**src/rtl/lights_monitor.sv**
```systemverilog
// lights_monitor: checks the 3-bit traffic-light bus on the receiving end.
// It samples lights[2:0] on every clock and decodes the phase. It enforces
// the RED->GREEN->YELLOW->RED order and the per-phase minimum and maximum
// dwell. It counts completed cycles and latches the first violation.
//
// state  | meaning
// -------+------------------------------------------------------------
// IDLE   | monitor disabled or waiting for the first RED
// RED    | red lamp observed, dwell counting
// GREEN  | green lamp observed, dwell counting
// YELLOW | yellow lamp observed, dwell counting
// FAULT  | protocol violation seen; bus ignored until Start drops
module lights_monitor #(
  parameter int G_MIN = 3,
  parameter int Y_MIN = 1,
  parameter int R_MIN = 3,
  parameter int T_MAX = 15,
  parameter int CW    = 4,
  parameter int CNT_W = 8
) (
  input  logic             Clk,
  input  logic             nReset,
  input  logic             Start,
  input  logic [2:0]       lights,
  output logic [1:0]       phase,
  output logic             fault,
  output logic             err_pulse,
  output logic [2:0]       err_code,
  output logic [CW-1:0]    dwell,
  output logic [CNT_W-1:0] cycles
);

  localparam logic [2:0] S_IDLE   = 3'd0;
  localparam logic [2:0] S_RED    = 3'd1;
  localparam logic [2:0] S_GREEN  = 3'd2;
  localparam logic [2:0] S_YELLOW = 3'd3;
  localparam logic [2:0] S_FAULT  = 3'd4;

  localparam logic [1:0] PH_IDLE   = 2'd0;
  localparam logic [1:0] PH_RED    = 2'd1;
  localparam logic [1:0] PH_GREEN  = 2'd2;
  localparam logic [1:0] PH_YELLOW = 2'd3;

  localparam logic [2:0] L_OFF    = 3'b000;
  localparam logic [2:0] L_RED    = 3'b100;
  localparam logic [2:0] L_YELLOW = 3'b010;
  localparam logic [2:0] L_GREEN  = 3'b001;

  localparam logic [2:0] E_NONE    = 3'd0;
  localparam logic [2:0] E_PATTERN = 3'd1;
  localparam logic [2:0] E_ORDER   = 3'd2;
  localparam logic [2:0] E_EARLY   = 3'd3;
  localparam logic [2:0] E_STAY    = 3'd4;
  localparam logic [2:0] E_START   = 3'd5;

  localparam logic [CW-1:0] C_TMAX = CW'(T_MAX);
  localparam logic [CW-1:0] C_ONE  = CW'(1);

  logic [2:0]       r_state;
  logic [1:0]       r_phase;
  logic             r_fault;
  logic             r_err_pulse;
  logic [2:0]       r_err_code;
  logic [CW-1:0]    r_dwell;
  logic [CNT_W-1:0] r_cycles;

  logic             w_onehot;
  logic [2:0]       w_cur_lamp;
  logic [2:0]       w_succ_lamp;
  logic [2:0]       w_succ_state;
  logic [1:0]       w_succ_phase;
  logic [CW-1:0]    w_min;

  logic [2:0]       w_nxt_state;
  logic [1:0]       w_nxt_phase;
  logic [CW-1:0]    w_nxt_dwell;
  logic             w_err;
  logic [2:0]       w_code;
  logic             w_cyc_inc;

  assign w_onehot = (lights == L_RED) || (lights == L_YELLOW) || (lights == L_GREEN);

  // Per-phase lookup: the lamp we expect now, its legal successor and the minimum dwell.
  always_comb begin
    w_cur_lamp   = L_OFF;
    w_succ_lamp  = L_OFF;
    w_succ_state = S_IDLE;
    w_succ_phase = PH_IDLE;
    w_min        = '0;
    case (r_state)
      S_RED: begin
        w_cur_lamp   = L_RED;
        w_succ_lamp  = L_GREEN;
        w_succ_state = S_GREEN;
        w_succ_phase = PH_GREEN;
        w_min        = CW'(R_MIN);
      end
      S_GREEN: begin
        w_cur_lamp   = L_GREEN;
        w_succ_lamp  = L_YELLOW;
        w_succ_state = S_YELLOW;
        w_succ_phase = PH_YELLOW;
        w_min        = CW'(G_MIN);
      end
      S_YELLOW: begin
        w_cur_lamp   = L_YELLOW;
        w_succ_lamp  = L_RED;
        w_succ_state = S_RED;
        w_succ_phase = PH_RED;
        w_min        = CW'(Y_MIN);
      end
      default: begin
        w_cur_lamp   = L_OFF;
        w_succ_lamp  = L_OFF;
        w_succ_state = S_IDLE;
        w_succ_phase = PH_IDLE;
        w_min        = '0;
      end
    endcase
  end

  // Next-state decode; within an active phase the checks run in priority order.
  always_comb begin
    w_nxt_state = r_state;
    w_nxt_phase = r_phase;
    w_nxt_dwell = r_dwell;
    w_err       = 1'b0;
    w_code      = E_NONE;
    w_cyc_inc   = 1'b0;
    if (!Start) begin
      w_nxt_state = S_IDLE;
      w_nxt_phase = PH_IDLE;
      w_nxt_dwell = '0;
    end else begin
      case (r_state)
        S_IDLE: begin
          if (lights == L_RED) begin
            w_nxt_state = S_RED;
            w_nxt_phase = PH_RED;
            w_nxt_dwell = C_ONE;
          end else if (lights != L_OFF) begin
            w_err  = 1'b1;
            w_code = E_START;
          end
        end
        S_RED, S_GREEN, S_YELLOW: begin
          if (!w_onehot) begin
            w_err  = 1'b1;
            w_code = E_PATTERN;
          end else if (lights == w_cur_lamp) begin
            if (r_dwell == C_TMAX) begin
              w_err  = 1'b1;
              w_code = E_STAY;
            end else begin
              w_nxt_dwell = r_dwell + C_ONE;
            end
          end else if (lights != w_succ_lamp) begin
            w_err  = 1'b1;
            w_code = E_ORDER;
          end else if (r_dwell < w_min) begin
            w_err  = 1'b1;
            w_code = E_EARLY;
          end else begin
            w_nxt_state = w_succ_state;
            w_nxt_phase = w_succ_phase;
            w_nxt_dwell = C_ONE;
            w_cyc_inc   = (r_state == S_YELLOW);
          end
        end
        S_FAULT: begin
          w_nxt_state = S_FAULT;
        end
        default: begin
          w_nxt_state = S_IDLE;
          w_nxt_phase = PH_IDLE;
          w_nxt_dwell = '0;
        end
      endcase
      // An error freezes phase and dwell; only the state moves to FAULT.
      if (w_err) begin
        w_nxt_state = S_FAULT;
        w_nxt_phase = r_phase;
        w_nxt_dwell = r_dwell;
      end
    end
  end

  // Register state and outputs; err_code keeps the first error, cycles wraps freely.
  always_ff @(posedge Clk or negedge nReset) begin
    if (!nReset) begin
      r_state     <= S_IDLE;
      r_phase     <= PH_IDLE;
      r_fault     <= 1'b0;
      r_err_pulse <= 1'b0;
      r_err_code  <= E_NONE;
      r_dwell     <= '0;
      r_cycles    <= '0;
    end else begin
      r_state     <= w_nxt_state;
      r_phase     <= w_nxt_phase;
      r_fault     <= (w_nxt_state == S_FAULT);
      r_err_pulse <= w_err;
      r_dwell     <= w_nxt_dwell;
      if (w_err && (r_err_code == E_NONE)) begin
        r_err_code <= w_code;
      end
      if (w_cyc_inc) begin
        r_cycles <= r_cycles + CNT_W'(1);
      end
    end
  end

  assign phase     = r_phase;
  assign fault     = r_fault;
  assign err_pulse = r_err_pulse;
  assign err_code  = r_err_code;
  assign dwell     = r_dwell;
  assign cycles    = r_cycles;

endmodule

```
**config.mk**
```make
export PLATFORM = ihp-sg13g2
export DESIGN_NAME = lights_monitor
export DESIGN_NICKNAME = d
export VERILOG_FILES = /design/src/rtl/lights_monitor.sv
export SDC_FILE = /design/constraint.sdc
export NUM_CORES = 1
export LEC_CHECK = 0
export BUFFER_PORTS_ARGS = -buffer_cell sg13g2_buf_2
export CAP_MARGIN = 5
export CORE_MARGIN = 20
export CORE_UTILIZATION = 57
export DETAILED_ROUTE_END_ITERATION = 7
export PLACE_DENSITY = 0.82
export SYNTH_ARGS = -nofsm -noshare
export SYNTH_HDL_FRONTEND = slang
export SYNTH_SLANG_ARGS = --single-unit
```
**constraint.sdc**
```tcl
create_clock -name Clk -period 1.65 [get_ports Clk]
set_input_delay 0.165 -clock Clk [delete_from_list [all_inputs] [get_ports Clk]]
set_output_delay 0.165 -clock Clk [all_outputs]
set_load 0.1 [all_outputs]
```
-- Word level (Yosys, flattened, before mapping)
Index checks and enable logic that the tools add are counted.
- flip-flop bits (word level): 22
- input bits: 6
- output and inout bits: 19
- word-level logic and storage cells: 96
- $add $sub $neg: 2
- $lt $le $gt $ge: 1
- eq/ne operators: 21
- multiplexer cells: 55
- reduce and logical (&&, ||, !) cells: 10
- operators by type and width (kind ; number):
    3-bit 2-to-1 mux ; 13
    4-bit 2-to-1 mux ; 8
    3-bit one-hot mux with 3 select lines ; 3
    2-bit 2-to-1 mux ; 9
    2-bit one-hot mux with 3 select lines ; 3
    1-bit 2-to-1 mux ; 15
    3-bit != test (second input constant) ; 5
    7-bit AND reduction ; 2
    4-bit != test (second input constant) ; 3
    4-bit one-hot mux with 3 select lines ; 1
    3-bit by 2-bit equality test with 1-bit output (second input constant) ; 3
    3-bit equality test (second input constant) ; 3
    8-bit by 1-bit adder with 8-bit output (second input constant) ; 1
    3-bit by 1-bit equality test with 1-bit output (second input constant) ; 2
    3-bit zero test ; 2
    3-bit one-hot mux with 2 select lines ; 1
    4-bit by 1-bit adder with 4-bit output (second input constant) ; 1
    4-bit equality test (second input constant) ; 1
    4-bit < comparator ; 1
    2-bit != test (second input constant) ; 2
    2-bit one-hot mux with 2 select lines ; 1
    3-bit equality test ; 1
    3-bit != test ; 1
    3-bit nonzero test ; 1
    other kinds (5) ; 6

-- Logic depth before layout (Yosys ltp)
Gate-level depths: netlist (run 1).
- depth in word-level cells: 13
- mapped depth: 9
- mapped depth without buffers: 7

-- Least setup slack after synthesis (run 1)
Ideal clock, no wire load.
- kind: reg-to-reg
- start point: register r_state[2]
- end point: register r_cycles[7] (netlist: cycles[7])
- library setup time: 0.137 ns
- arrival: 1.566 ns
- required time: 1.513 ns
- setup slack: -0.053 ns
- cell stages (with the launch flop): 9
- path buffers: 1
- clock period less this slack: 1.703 ns
- cell sequence: dfrbpq_1 -> buf_4 -> inv_2 -> nand2_1 -> a221oi_1 -> nor4_2 -> and4_1 -> nand3_1 -> xnor2_1
- cells in the longest elaborated chain, start to end: 10
- elaborated cells on any way between the ends: 17
- those cells by class: 1 x order compare; 5 x eq/ne; 9 x mux; 2 x reduce/logical
- ends and longest elaborated chain (what ; RTL line ; text):
    start: declaration ; 59 ; logic [2:0] r_state;
    start signal: assignment ; 199 ; r_state <= w_nxt_state;
    3-bit by 1-bit equality test with 1-bit output or 3-bit by 2-bit equality test with 1-bit output (tied branches) ; 90, 135 ;
    2-bit OR reduction (no source line) ; - ;
    2-bit one-hot mux with 2 select lines ; 90 ; case (r_state)
    4-bit < comparator ; 160 ; end else if (r_dwell < w_min) begin
    1-bit 2-to-1 mux ; 160 ;
    1-bit 2-to-1 mux ; 157 ; end else if (lights != w_succ_lamp) begin
    1-bit 2-to-1 mux ; 150 ; end else if (lights == w_cur_lamp) begin
    1-bit 2-to-1 mux ; 147 ; if (!w_onehot) begin
    1-bit 2-to-1 mux * ; 135 ; case (r_state)
    1-bit 2-to-1 mux * ; 130 ; if (!Start) begin
    end signal: assignment ; 208 ; r_cycles <= r_cycles + CNT_W'(1);
    end: declaration ; 65 ; logic [CNT_W-1:0] r_cycles;
Mark *: on every way between the ends. The rest lies on a longest branch, timed or not.
A chain may end at the register's enable or synchronous reset.

-- Final worst setup path (run 1)
- start point: register r_state[0]
- end point: register r_cycles[7] (netlist: cycles[7])
The elaborated chain is that of the path after synthesis.

==> flow_metrics.py, run 1 <==
metrics = {
    "outcome": {
        "status": "completed",
    },
    "pwr": {
        "peakVddDrop_mv": 2.03,
        "power_leakage_nw": 88.5,
        "powerDensity_nw_per_um2": 348,
    },
    "layout": {
        "syn_to_final_growth_pct": 10.6,
        "fillCellCount": 191,
        "drive_above_1_share_pct": 22.0,
        "fin_util_pct": 70.1,
        "fin_cells": 209,
        "diodes": 0,
        "final_cell_area_um2": 2810,
        "final_net_count": 214,
    },
    "sta": {
        "drv_fanout": 0,
        "worstMarginPinSlew_ps": 302,
        "fin_crit_ps": 1540,
        "slew_violations": 0,
        "finalHoldViolCount": 0,
        "clock.fmax_mhz": 650,
        "post-route-period-util_pct": 93.2,
        "finClkSkew_ps": 6.80,
        "relSlewSlack_pct": 88.0,
        "setup_viol": 0,
    },
    "clocking": {
        "cts_tree": "done",
        "cts_num_sinks": 21,
        "clk_latency_ps": 190,
        "clock_path_buffers": 2,
        "h-tree-depth": 2,
        "clk_pin_slew_worst_paths_ps": 70,
        "cts_hold_buf": 0,
        "clockRootBuffer": "buf_2",
        "cts_buffers": 5,
    },
    "route": {
        "drt_wl_total_um": 4930,
        "postRouteAntennaNets": 0,
        "drt-initial-drc-count": 198,
        "route.detailed.wl_per_inst_um": 23.6,
        "viasPerCell": 6.50,
        "vias": 1359,
        "remaining_drc_errors": 0,
        "drt_first_pass_iters": 4,
    },
    "placement": {
        "placed_cell_area_um2": 2690,
        "port_buffers": 24,
        "place_inst": 195,
        "hpwl_um": 3900,
        "place_congestion": 0.506,
    },
    "yosys": {
        "syn_area_per_cell_um2": 15.7,
        "syn_inst": 162,
        "yosysWarnings": 1,
        "ys_ff_latch": 21,
        "ys_seq_area_share_pct": 40.5,
        "synth_nets": 168,
        "syn_area_um2": 2540,
        "yosys.cell_types.count": 33,
    },
    "die": {
        "die-area_um2": 11400,
        "ios": 25,
        "num_rows": 16,
        "die_y_um": 107,
        "core-area_um2": 4010,
        "initial_core_util_pct": 63.4,
        "die_w_um": 107,
        "nWellTaps": 0,
    },
    "setup_path": {
        "cp-end-kind": "flop",
        "cp_max_fo": 7,
        "r2r-end": "cycles[7]",
        "required_ps": 1720,
        "r2r-start": "r_state[0]",
        "startpoint_type": "flop",
        "worstPathArrival_ps": 1610,
        "ff2ff_setup_slack_ps": 110,
        "rr_worst_depth": 8,
        "crit_type": "flop to flop",
    },
    "grt": {
        "antenna_found_initial": 0,
        "grt_max_degree": 9,
        "track_usage_pct": 6.26,
        "grt_pass1_wl_um": 7890,
        "grt-ovfl-total": 0,
        "first_global_vias": 1258,
    },
    "hold_path": {
        "hp-class": "primary input to asynchronous set/reset pin",
    },
    "job": {
        "maxCapViolations": 0,
    },
}
-- repair_timing --
action / 4_1_cts / 5_1_grt
setup buffers: 0 / 6
setup endpoints to repair: 0 / 11
gates resized for setup: 0 / 2
-- worst max-delay path: stages, from the launching register on --
cell and delay (ps):
dfrbpq_1 250, buf_1 150, and2_1 160, o21ai_1 90, and4_1 120, nor4_2 170, and4_1 240, nand3_1 120
xnor2_1 110
-- synth_stat cells --
cell type	number	area [µm²]
a21o_1	3	38.1
a21oi_1	11	99.8
a221oi_1	5	72.6
a22oi_1	1	10.8
and2_1	3	27.2
and2_2	1	10.9
and3_1	1	12.7
and4_1	2	29.0
buf_16	2	90.7
buf_4	2	29.0
buf_8	3	70.8
dfrbpq_1	21	1030
inv_1	5	27.2
inv_2	3	21.8
mux2_1	1	18.1
nand2_1	18	131
nand2_2	1	10.9
nand2b_1	6	54.4
nand2b_2	1	14.5
nand3_1	6	54.4
nand3b_1	3	38.1
nand4_1	2	21.8
nor2_1	18	131
nor2_2	1	10.9
nor3_1	8	72.6
nor4_1	4	43.5
nor4_2	3	65.3
o21ai_1	11	99.8
or2_1	4	36.3
or2_2	1	10.9
or3_1	1	12.7
xnor2_1	7	102
xor2_1	3	43.5
-- cells in the final DEF (no fill, tap or decap), drive strengths merged, types with 7 or more instances in the layout --
cell / n
nor3: 8
buf: 51
nor4: 7
inv: 11
a21oi: 11
xnor2: 7
dfrbpq: 21
o21ai: 11
nand2: 19
nor2: 19
nand2b: 7
-- flip-flops by register name, summed over array words and instances, names as in the netlist --
register and count:
cycles 8, dwell 4, err_pulse 1, err_code 3, r_state 3, phase 2
-- report_power, final --
group	switching (mW)	internal, mW
Combinational	0.0770	0.0325
Sequential	0.00449	0.684
Clock	0.113	0.0662
-- worst max path at each step --
stage,from,depth (start not counted),end
2_1_floorplan,dwell[1],6,cycles[7]
3_3_place_gp,r_state[0],8,cycles[7]
3_5_place_dp,r_state[1],8,cycles[7]
4_1_cts,r_state[1],8,cycles[7]
5_1_grt,r_state[0],8,cycles[7]
6_report,r_state[0],8,cycles[7]
-- kinds of logic (layout without fill, tap and decap cells) --
group                     Yosys count  count (layout)  share of synthesized area, %
AOI/OAI and AO/OA                  31              31                          12.6
muxes                               1               1                         0.714
DFF                                21              21                          40.5
buffers and inverters              15              62                          9.43
and+or+nand+nor                    84              84                          31.0
xor gates and xnor gates           10              10                          5.71
-- routing by layer --
layer / vias to the layer above / routed length (µm) / share of wire (%) / global-route usage (%)
Metal1: 675 / - / - / -
Metal2: 616 / 2510 / 51 / 16.6
Metal3: 61 / 2080 / 42 / 9.34
Metal4: 7 / 289 / 5.9 / 0
Metal5: - / 47 / 0.95 / 0
-- through the flow --
stage | setup slack (ps) | hold slack, ps | power, mW | setup TNS [ps]
3_3_place_gp | 151 | 269 | 0.804 | 0
6_report | 112 | 212 | 0.977 | 0
5_1_grt | -6.91 | 193 | 1.01 | -6.91
3_5_place_dp | 81.5 | 282 | 0.807 | 0
4_1_cts | 52.1 | 213 | 0.978 | 0
2_1_floorplan | 113 | 262 | 0.783 | 0
-- final cells by class --
| class | count | area (µm²) | area share (%) |
|---|---|---|---|
| clock buffer | 5 | 45.4 | 1.61 |
| clock inverter | 3 | 16.3 | 0.581 |
| inverter | 8 | 49.0 | 1.74 |
| multi-input combinational | 126 | 1280 | 45.7 |
| sequential | 21 | 1030 | 36.8 |
| timing repair buffer | 46 | 383 | 13.6 |
No activity file was read; power rests on OpenSTA's default activity.
==> run 2, diff against run 1 <==
- CELL_PAD_IN_SITES_DETAIL_PLACEMENT: not set -> 0
- CELL_PAD_IN_SITES_GLOBAL_PLACEMENT: not set -> 1
- CORE_UTILIZATION: 57 -> 45
==> run 2 against run 1 <==
Net effect: routed wire length increased by 0.97%; flip-flop and latch count unchanged; register-to-register slack got worse by 20 ps; clock-buffer cell count unchanged; maximum frequency decreased by 1.5%; clock skew decreased by 1.8 ps; power increased by 5.7%; core utilization decreased by 18 points; worst setup slack got worse by 24 ps; cell count decreased by 1.4%; global-route usage decreased by 0.74 points; combinational power about the same; critical path type unchanged; largest power group unchanged.
==> flow_metrics.py, run 2 (synthesis gave the netlist of run 1 again) <==
metrics = {
    "clocking": {
        "clk_pin_slew_worst_paths_ps": 50,
        "clockRootBuffer": "buf_4",
        "h-tree-depth": 2,
        "cts_tree": "done",
        "clk_latency_ps": 190,
        "cts_num_sinks": 21,
        "cts_buffers": 5,
        "cts_hold_buf": 0,
        "clock_path_buffers": 2,
    },
    "route": {
        "remaining_drc_errors": 0,
        "postRouteAntennaNets": 0,
        "route.detailed.wl_per_inst_um": 24.2,
        "vias": 1330,
        "drt_wl_total_um": 4980,
        "viasPerCell": 6.46,
        "drt-initial-drc-count": 100,
        "drt_first_pass_iters": 4,
    },
    "sta": {
        "finClkSkew_ps": 5.02,
        "finalSetupTns_ps": 0,
        "fin_crit_ps": 1560,
        "post-route-period-util_pct": 94.6,
        "whs_ps": 184,
        "relSlewSlack_pct": 86.4,
        "clock.fmax_mhz": 640,
        "rsz0062_at_grt": "false",
        "setup_slack_ps": 88.4,
        "drv_fanout": 0,
        "setup_viol": 0,
        "finalHoldViolCount": 0,
        "worstMarginPinSlew_ps": 342,
        "slew_violations": 0,
    },
    "placement": {
        "hpwl_um": 3940,
        "dp_slack_ps": 16.8,
        "port_buffers": 24,
        "place_congestion": 0.497,
        "place_inst": 196,
        "placed_cell_area_um2": 2690,
    },
    "setup_path": {
        "required_ps": 1710,
        "crit_type": "flop to flop",
        "worstPathArrival_ps": 1620,
        "path_delay_family": "compound AO/OA/AOI/OAI gates",
        "startpoint_type": "flop",
        "cp_num_buf_inv": 3,
        "crit_chain": "or2_2 > nand2_1 > a221oi_1 > buf_2 > inv_2 > a221oi_1 > buf_1 > nand2_1 > a21oi_1",
        "cp_max_fo": 6,
        "critPathSlowestCell": "dfrbpq_1",
        "max_stage_delay_ps": 260,
        "cp-end-kind": "flop",
    },
    "layout": {
        "syn_to_final_growth_pct": 10.4,
        "final_cell_mix": "28 x buf_2, 20 x dfrbpq_1, 18 x nand2_1, 18 x nor2_1, 15 x buf_1",
        "mostFrequentLayoutCell": "buf_2",
        "drive_above_1_share_pct": 21.8,
        "diodes": 0,
        "fin_cells": 206,
        "final_net_count": 211,
        "largest_reg_flops": 8,
        "final_cell_area_um2": 2800,
        "fin_util_pct": 52.1,
    },
    "grt": {
        "first_global_vias": 1365,
        "antenna_found_initial": 0,
        "grt_max_degree": 9,
        "track_usage_pct": 5.52,
        "grt-ovfl-total": 0,
        "grt_pass1_wl_um": 8040,
    },
    "die": {
        "nWellTaps": 0,
        "initial_core_util_pct": 47.2,
        "die_y_um": 115,
        "core-area_um2": 5380,
        "die_w_um": 115,
        "ios": 25,
        "die-area_um2": 13300,
        "num_rows": 19,
    },
    "pwr": {
        "powerDensity_nw_per_um2": 369,
        "p_total_mw": 1.03,
        "peakVddDrop_mv": 2.38,
        "power_leakage_nw": 171,
    },
    "hold_path": {
        "hp-class": "primary input to asynchronous set/reset pin",
    },
    "outcome": {
        "status": "completed",
    },
    "job": {
        "maxCapViolations": 0,
    },
}
==> run 2: per-layer routing <==
metal | vias to the layer above | GRT usage, % | routed length [µm]
Metal1 | 668 | - | -
Metal2 | 629 | 13.9 | 2660
Metal3 | 33 | 8.60 | 2170
Metal4 | 0 | 0.223 | 155
Metal5 | - | 0 | 0
==> run 2: path summary, 6_finish.rpt <==
kind	start	to	slack (ps)	depth (start not counted)
worst max-delay path	r_state[1]	r_state[0]	90	9
worst min-delay path	nReset	r_state[2]	180	1
worst max register to register	r_state[1]	r_state[0]	90	9
worst min register to register	cycles[7]	cycles[7]	280	1
max in group asynchronous	nReset	cycles[5]	1010	3
min in group Clk	Start	dwell[3]	280	4
==> run 2: area by class of cell <==
| type | count | area [µm²] |
|---|---|---|
| clock inverter | 3 | 16.3 |
| timing repair buffer | 43 | 363 |
| sequential | 21 | 1030 |
| clock buffer | 5 | 72.6 |
| multi-input combinational | 126 | 1270 |
| inverter | 8 | 49.0 |
| fill | 321 | 2570 |
==> run 2: where the power goes <==
group | internal [mW] | switching [mW]
sequential | 0.689 | 0.00528
combinational | 0.0325 | 0.0753
clock | 0.117 | 0.115
==> run 2: what timing repair did <==
| item | CTS | global route |
|---|---|---|
| setup buffers | 0 | 2 |
| gates resized for setup | 0 | 2 |
| endpoints found under the setup margin | 0 | 9 |
==> run 3, diff against run 2 <==
--- a/config.mk
+++ b/config.mk
@@ -13,5 +13,7 @@
 export CORE_UTILIZATION = 45
 export DETAILED_ROUTE_END_ITERATION = 7
+export GPL_ROUTABILITY_DRIVEN = 0
 export PLACE_DENSITY = 0.82
+export SETUP_SLACK_MARGIN = 0.3
 export SYNTH_ARGS = -nofsm -noshare
 export SYNTH_HDL_FRONTEND = slang
==> constraint.sdc (replaced) <==
create_clock -name Clk -period 1.65 [get_ports Clk]
set_input_delay 0.165 -clock Clk [delete_from_list [all_inputs] [get_ports Clk]]
set_output_delay 0.165 -clock Clk [all_outputs]
set_load 0.005 [all_outputs]
==> run 3 against run 2 <==
Net effect: register-to-register slack better by 180 ps; non-clock buffer count increased by 19; clock power about the same; routed wire length up 1.8%; flip-flop and latch count unchanged; cell count rose by 9.2%; clock skew is 1.2 ps higher; sequential power barely moved; clock-buffer cell count stayed put.
==> flow_metrics.py, run 3 (synthesis gave the netlist of run 1 again) <==
metrics = {
    "outcome": {
        "status": "completed",
    },
    "die": {
        "die_y_um": 115,
        "die-area_um2": 13300,
        "die_w_um": 115,
        "initial_core_util_pct": 47.2,
        "num_rows": 19,
        "nWellTaps": 0,
        "ios": 25,
        "core-area_um2": 5380,
    },
    "setup_path": {
        "cp-end-kind": "flop",
        "required_ps": 1730,
        "worstPathArrival_ps": 1460,
        "startpoint_type": "flop",
        "rr_worst_depth": 10,
        "r2r-start": "r_state[0]",
        "ff2ff_setup_slack_ps": 270,
        "r2r-end": "phase[1]",
        "cp_max_fo": 5,
        "crit_type": "flop to flop",
    },
    "pwr": {
        "p_clk_share_pct": 22.4,
        "power.switching_uw": 173,
        "power_frac_seq_pct": 67.8,
        "peakVddDrop_mv": 2.34,
        "pwr-share-comb_pct": 9.8,
        "p_sw_share_pct": 17.0,
        "powerDensity_nw_per_um2": 336,
        "power_leakage_nw": 160,
        "p_int_uw": 849,
    },
    "route": {
        "route.detailed.wl_per_inst_um": 22.5,
        "vias": 1387,
        "postRouteAntennaNets": 0,
        "viasPerCell": 6.16,
        "drt_wl_total_um": 5060,
        "remaining_drc_errors": 0,
        "drt-initial-drc-count": 82,
        "drt_first_pass_iters": 5,
    },
    "sta": {
        "finalSetupTns_ps": 0,
        "rsz0062_at_grt": "true",
        "setup_slack_ps": 269,
        "fin_crit_ps": 1380,
        "setup_viol": 0,
        "clock.fmax_mhz": 724,
        "whs_ps": 180,
        "drv_fanout": 0,
        "finalHoldViolCount": 0,
        "finClkSkew_ps": 6.19,
        "slew_violations": 0,
        "post-route-period-util_pct": 83.7,
        "worstMarginPinSlew_ps": 314,
        "relSlewSlack_pct": 87.5,
    },
    "grt": {
        "track_usage_pct": 5.52,
        "first_global_vias": 1364,
        "grt_pass1_wl_um": 8090,
        "antenna_found_initial": 0,
        "grt_max_degree": 9,
        "grt-ovfl-total": 0,
    },
    "layout": {
        "syn_to_final_growth_pct": 19.9,
        "drive_above_1_share_pct": 29.8,
        "fillCellCount": 305,
        "largest_reg_flops": 8,
        "final_net_count": 230,
        "diodes": 0,
        "mostFrequentLayoutCell": "buf_2",
        "final_cell_mix": "34 x buf_2, 25 x buf_1, 18 x dfrbpq_1",
        "fin_util_pct": 56.6,
    },
    "clocking": {
        "clock_path_buffers": 2,
        "cts_buffers": 5,
        "cts_hold_buf": 0,
        "clockRootBuffer": "buf_4",
        "clk_latency_ps": 190,
        "clk_pin_slew_worst_paths_ps": 50,
        "cts_tree": "done",
        "h-tree-depth": 2,
        "cts_num_sinks": 21,
    },
    "placement": {
        "dp_slack_ps": 72.5,
        "hpwl_um": 3850,
        "port_buffers": 24,
    },
    "job": {
        "maxCapViolations": 0,
    },
    "hold_path": {
        "hp-class": "primary input to asynchronous set/reset pin",
    },
}
==> run 3: cell types whose count changed in the layout (fill, tap and decap cells not counted), sizes merged <==
cell / delta
buf: +19
==> run 3: cell type report <==
class	instances	area [µm²]	area share (%)
Multi-Input combinational cell	126	1310	43.1
Sequential cell	21	1030	33.9
Timing Repair Buffer	62	561	18.4
Clock buffer	5	72.6	2.38
Inverter	8	49.0	1.61
Clock inverter	3	16.3	0.536
==> run 3: worst max path at each step <==
stage / cells after the start / slack (ps) / startpoint / end
after floorplan: 9 / 320 / r_state[0] / phase[1]
after global placement: 8 / 100 / r_state[1] / dwell[0]
after detailed placement: 9 / 70 / r_state[0] / phase[1]
after CTS: 10 / 250 / r_state[0] / phase[1]
after global routing: 10 / 150 / r_state[0] / cycles[6]
final: 10 / 270 / r_state[0] / phase[1]
==> run 3: power groups by stage <==
stage	combinational (mW)	sequential, mW	clock [mW]
3_5_place_dp	0.0815	0.701	0
5_1_grt	0.109	0.693	0.257
6_report	0.100	0.694	0.229
2_1_floorplan	0.0593	0.700	0
3_3_place_gp	0.0806	0.701	0
4_1_cts	0.0891	0.693	0.236
==> run 3: critical path, cell delays in order (launching register included) <==
cell and delay [ps]:
dfrbpq_2 210, buf_8 80, nand2b_2 50, buf_2 80, nor4_2 110, a221oi_1 100
and2_2 140, a221oi_1 160, buf_2 140, nand2_2 60, mux2_1 130
==> run 3: layer usage <==
layer | track usage [%] | wire [µm] | vias up | part of all wire (%)
Metal1 | - | - | 705 | -
Metal2 | 14.5 | 2710 | 632 | 53
Metal3 | 8.31 | 2090 | 50 | 41
Metal4 | 0 | 264 | 0 | 5.2
Metal5 | 0 | 0 | - | 0
==> run 3: through the flow <==
| step | instance area [µm²] | std cells | power, mW |
|---|---|---|---|
| floorplan | 2540 | 162 | 0.759 |
| global placement | 2680 | 195 | 0.782 |
| detailed placement | 2680 | 195 | 0.783 |
| CTS | 2930 | 217 | 1.02 |
| global route | 3050 | 225 | 1.06 |
| finish | 3050 | 225 | 1.02 |
==> run 3: what timing repair did <==
| item | 4_1_cts | 5_1_grt |
|---|---|---|
| gates resized for setup | 11 | 15 |
| setup buffers | 14 | 8 |
| pin swaps | 8 | 17 |
| endpoints found under the setup margin | 16 | 14 |
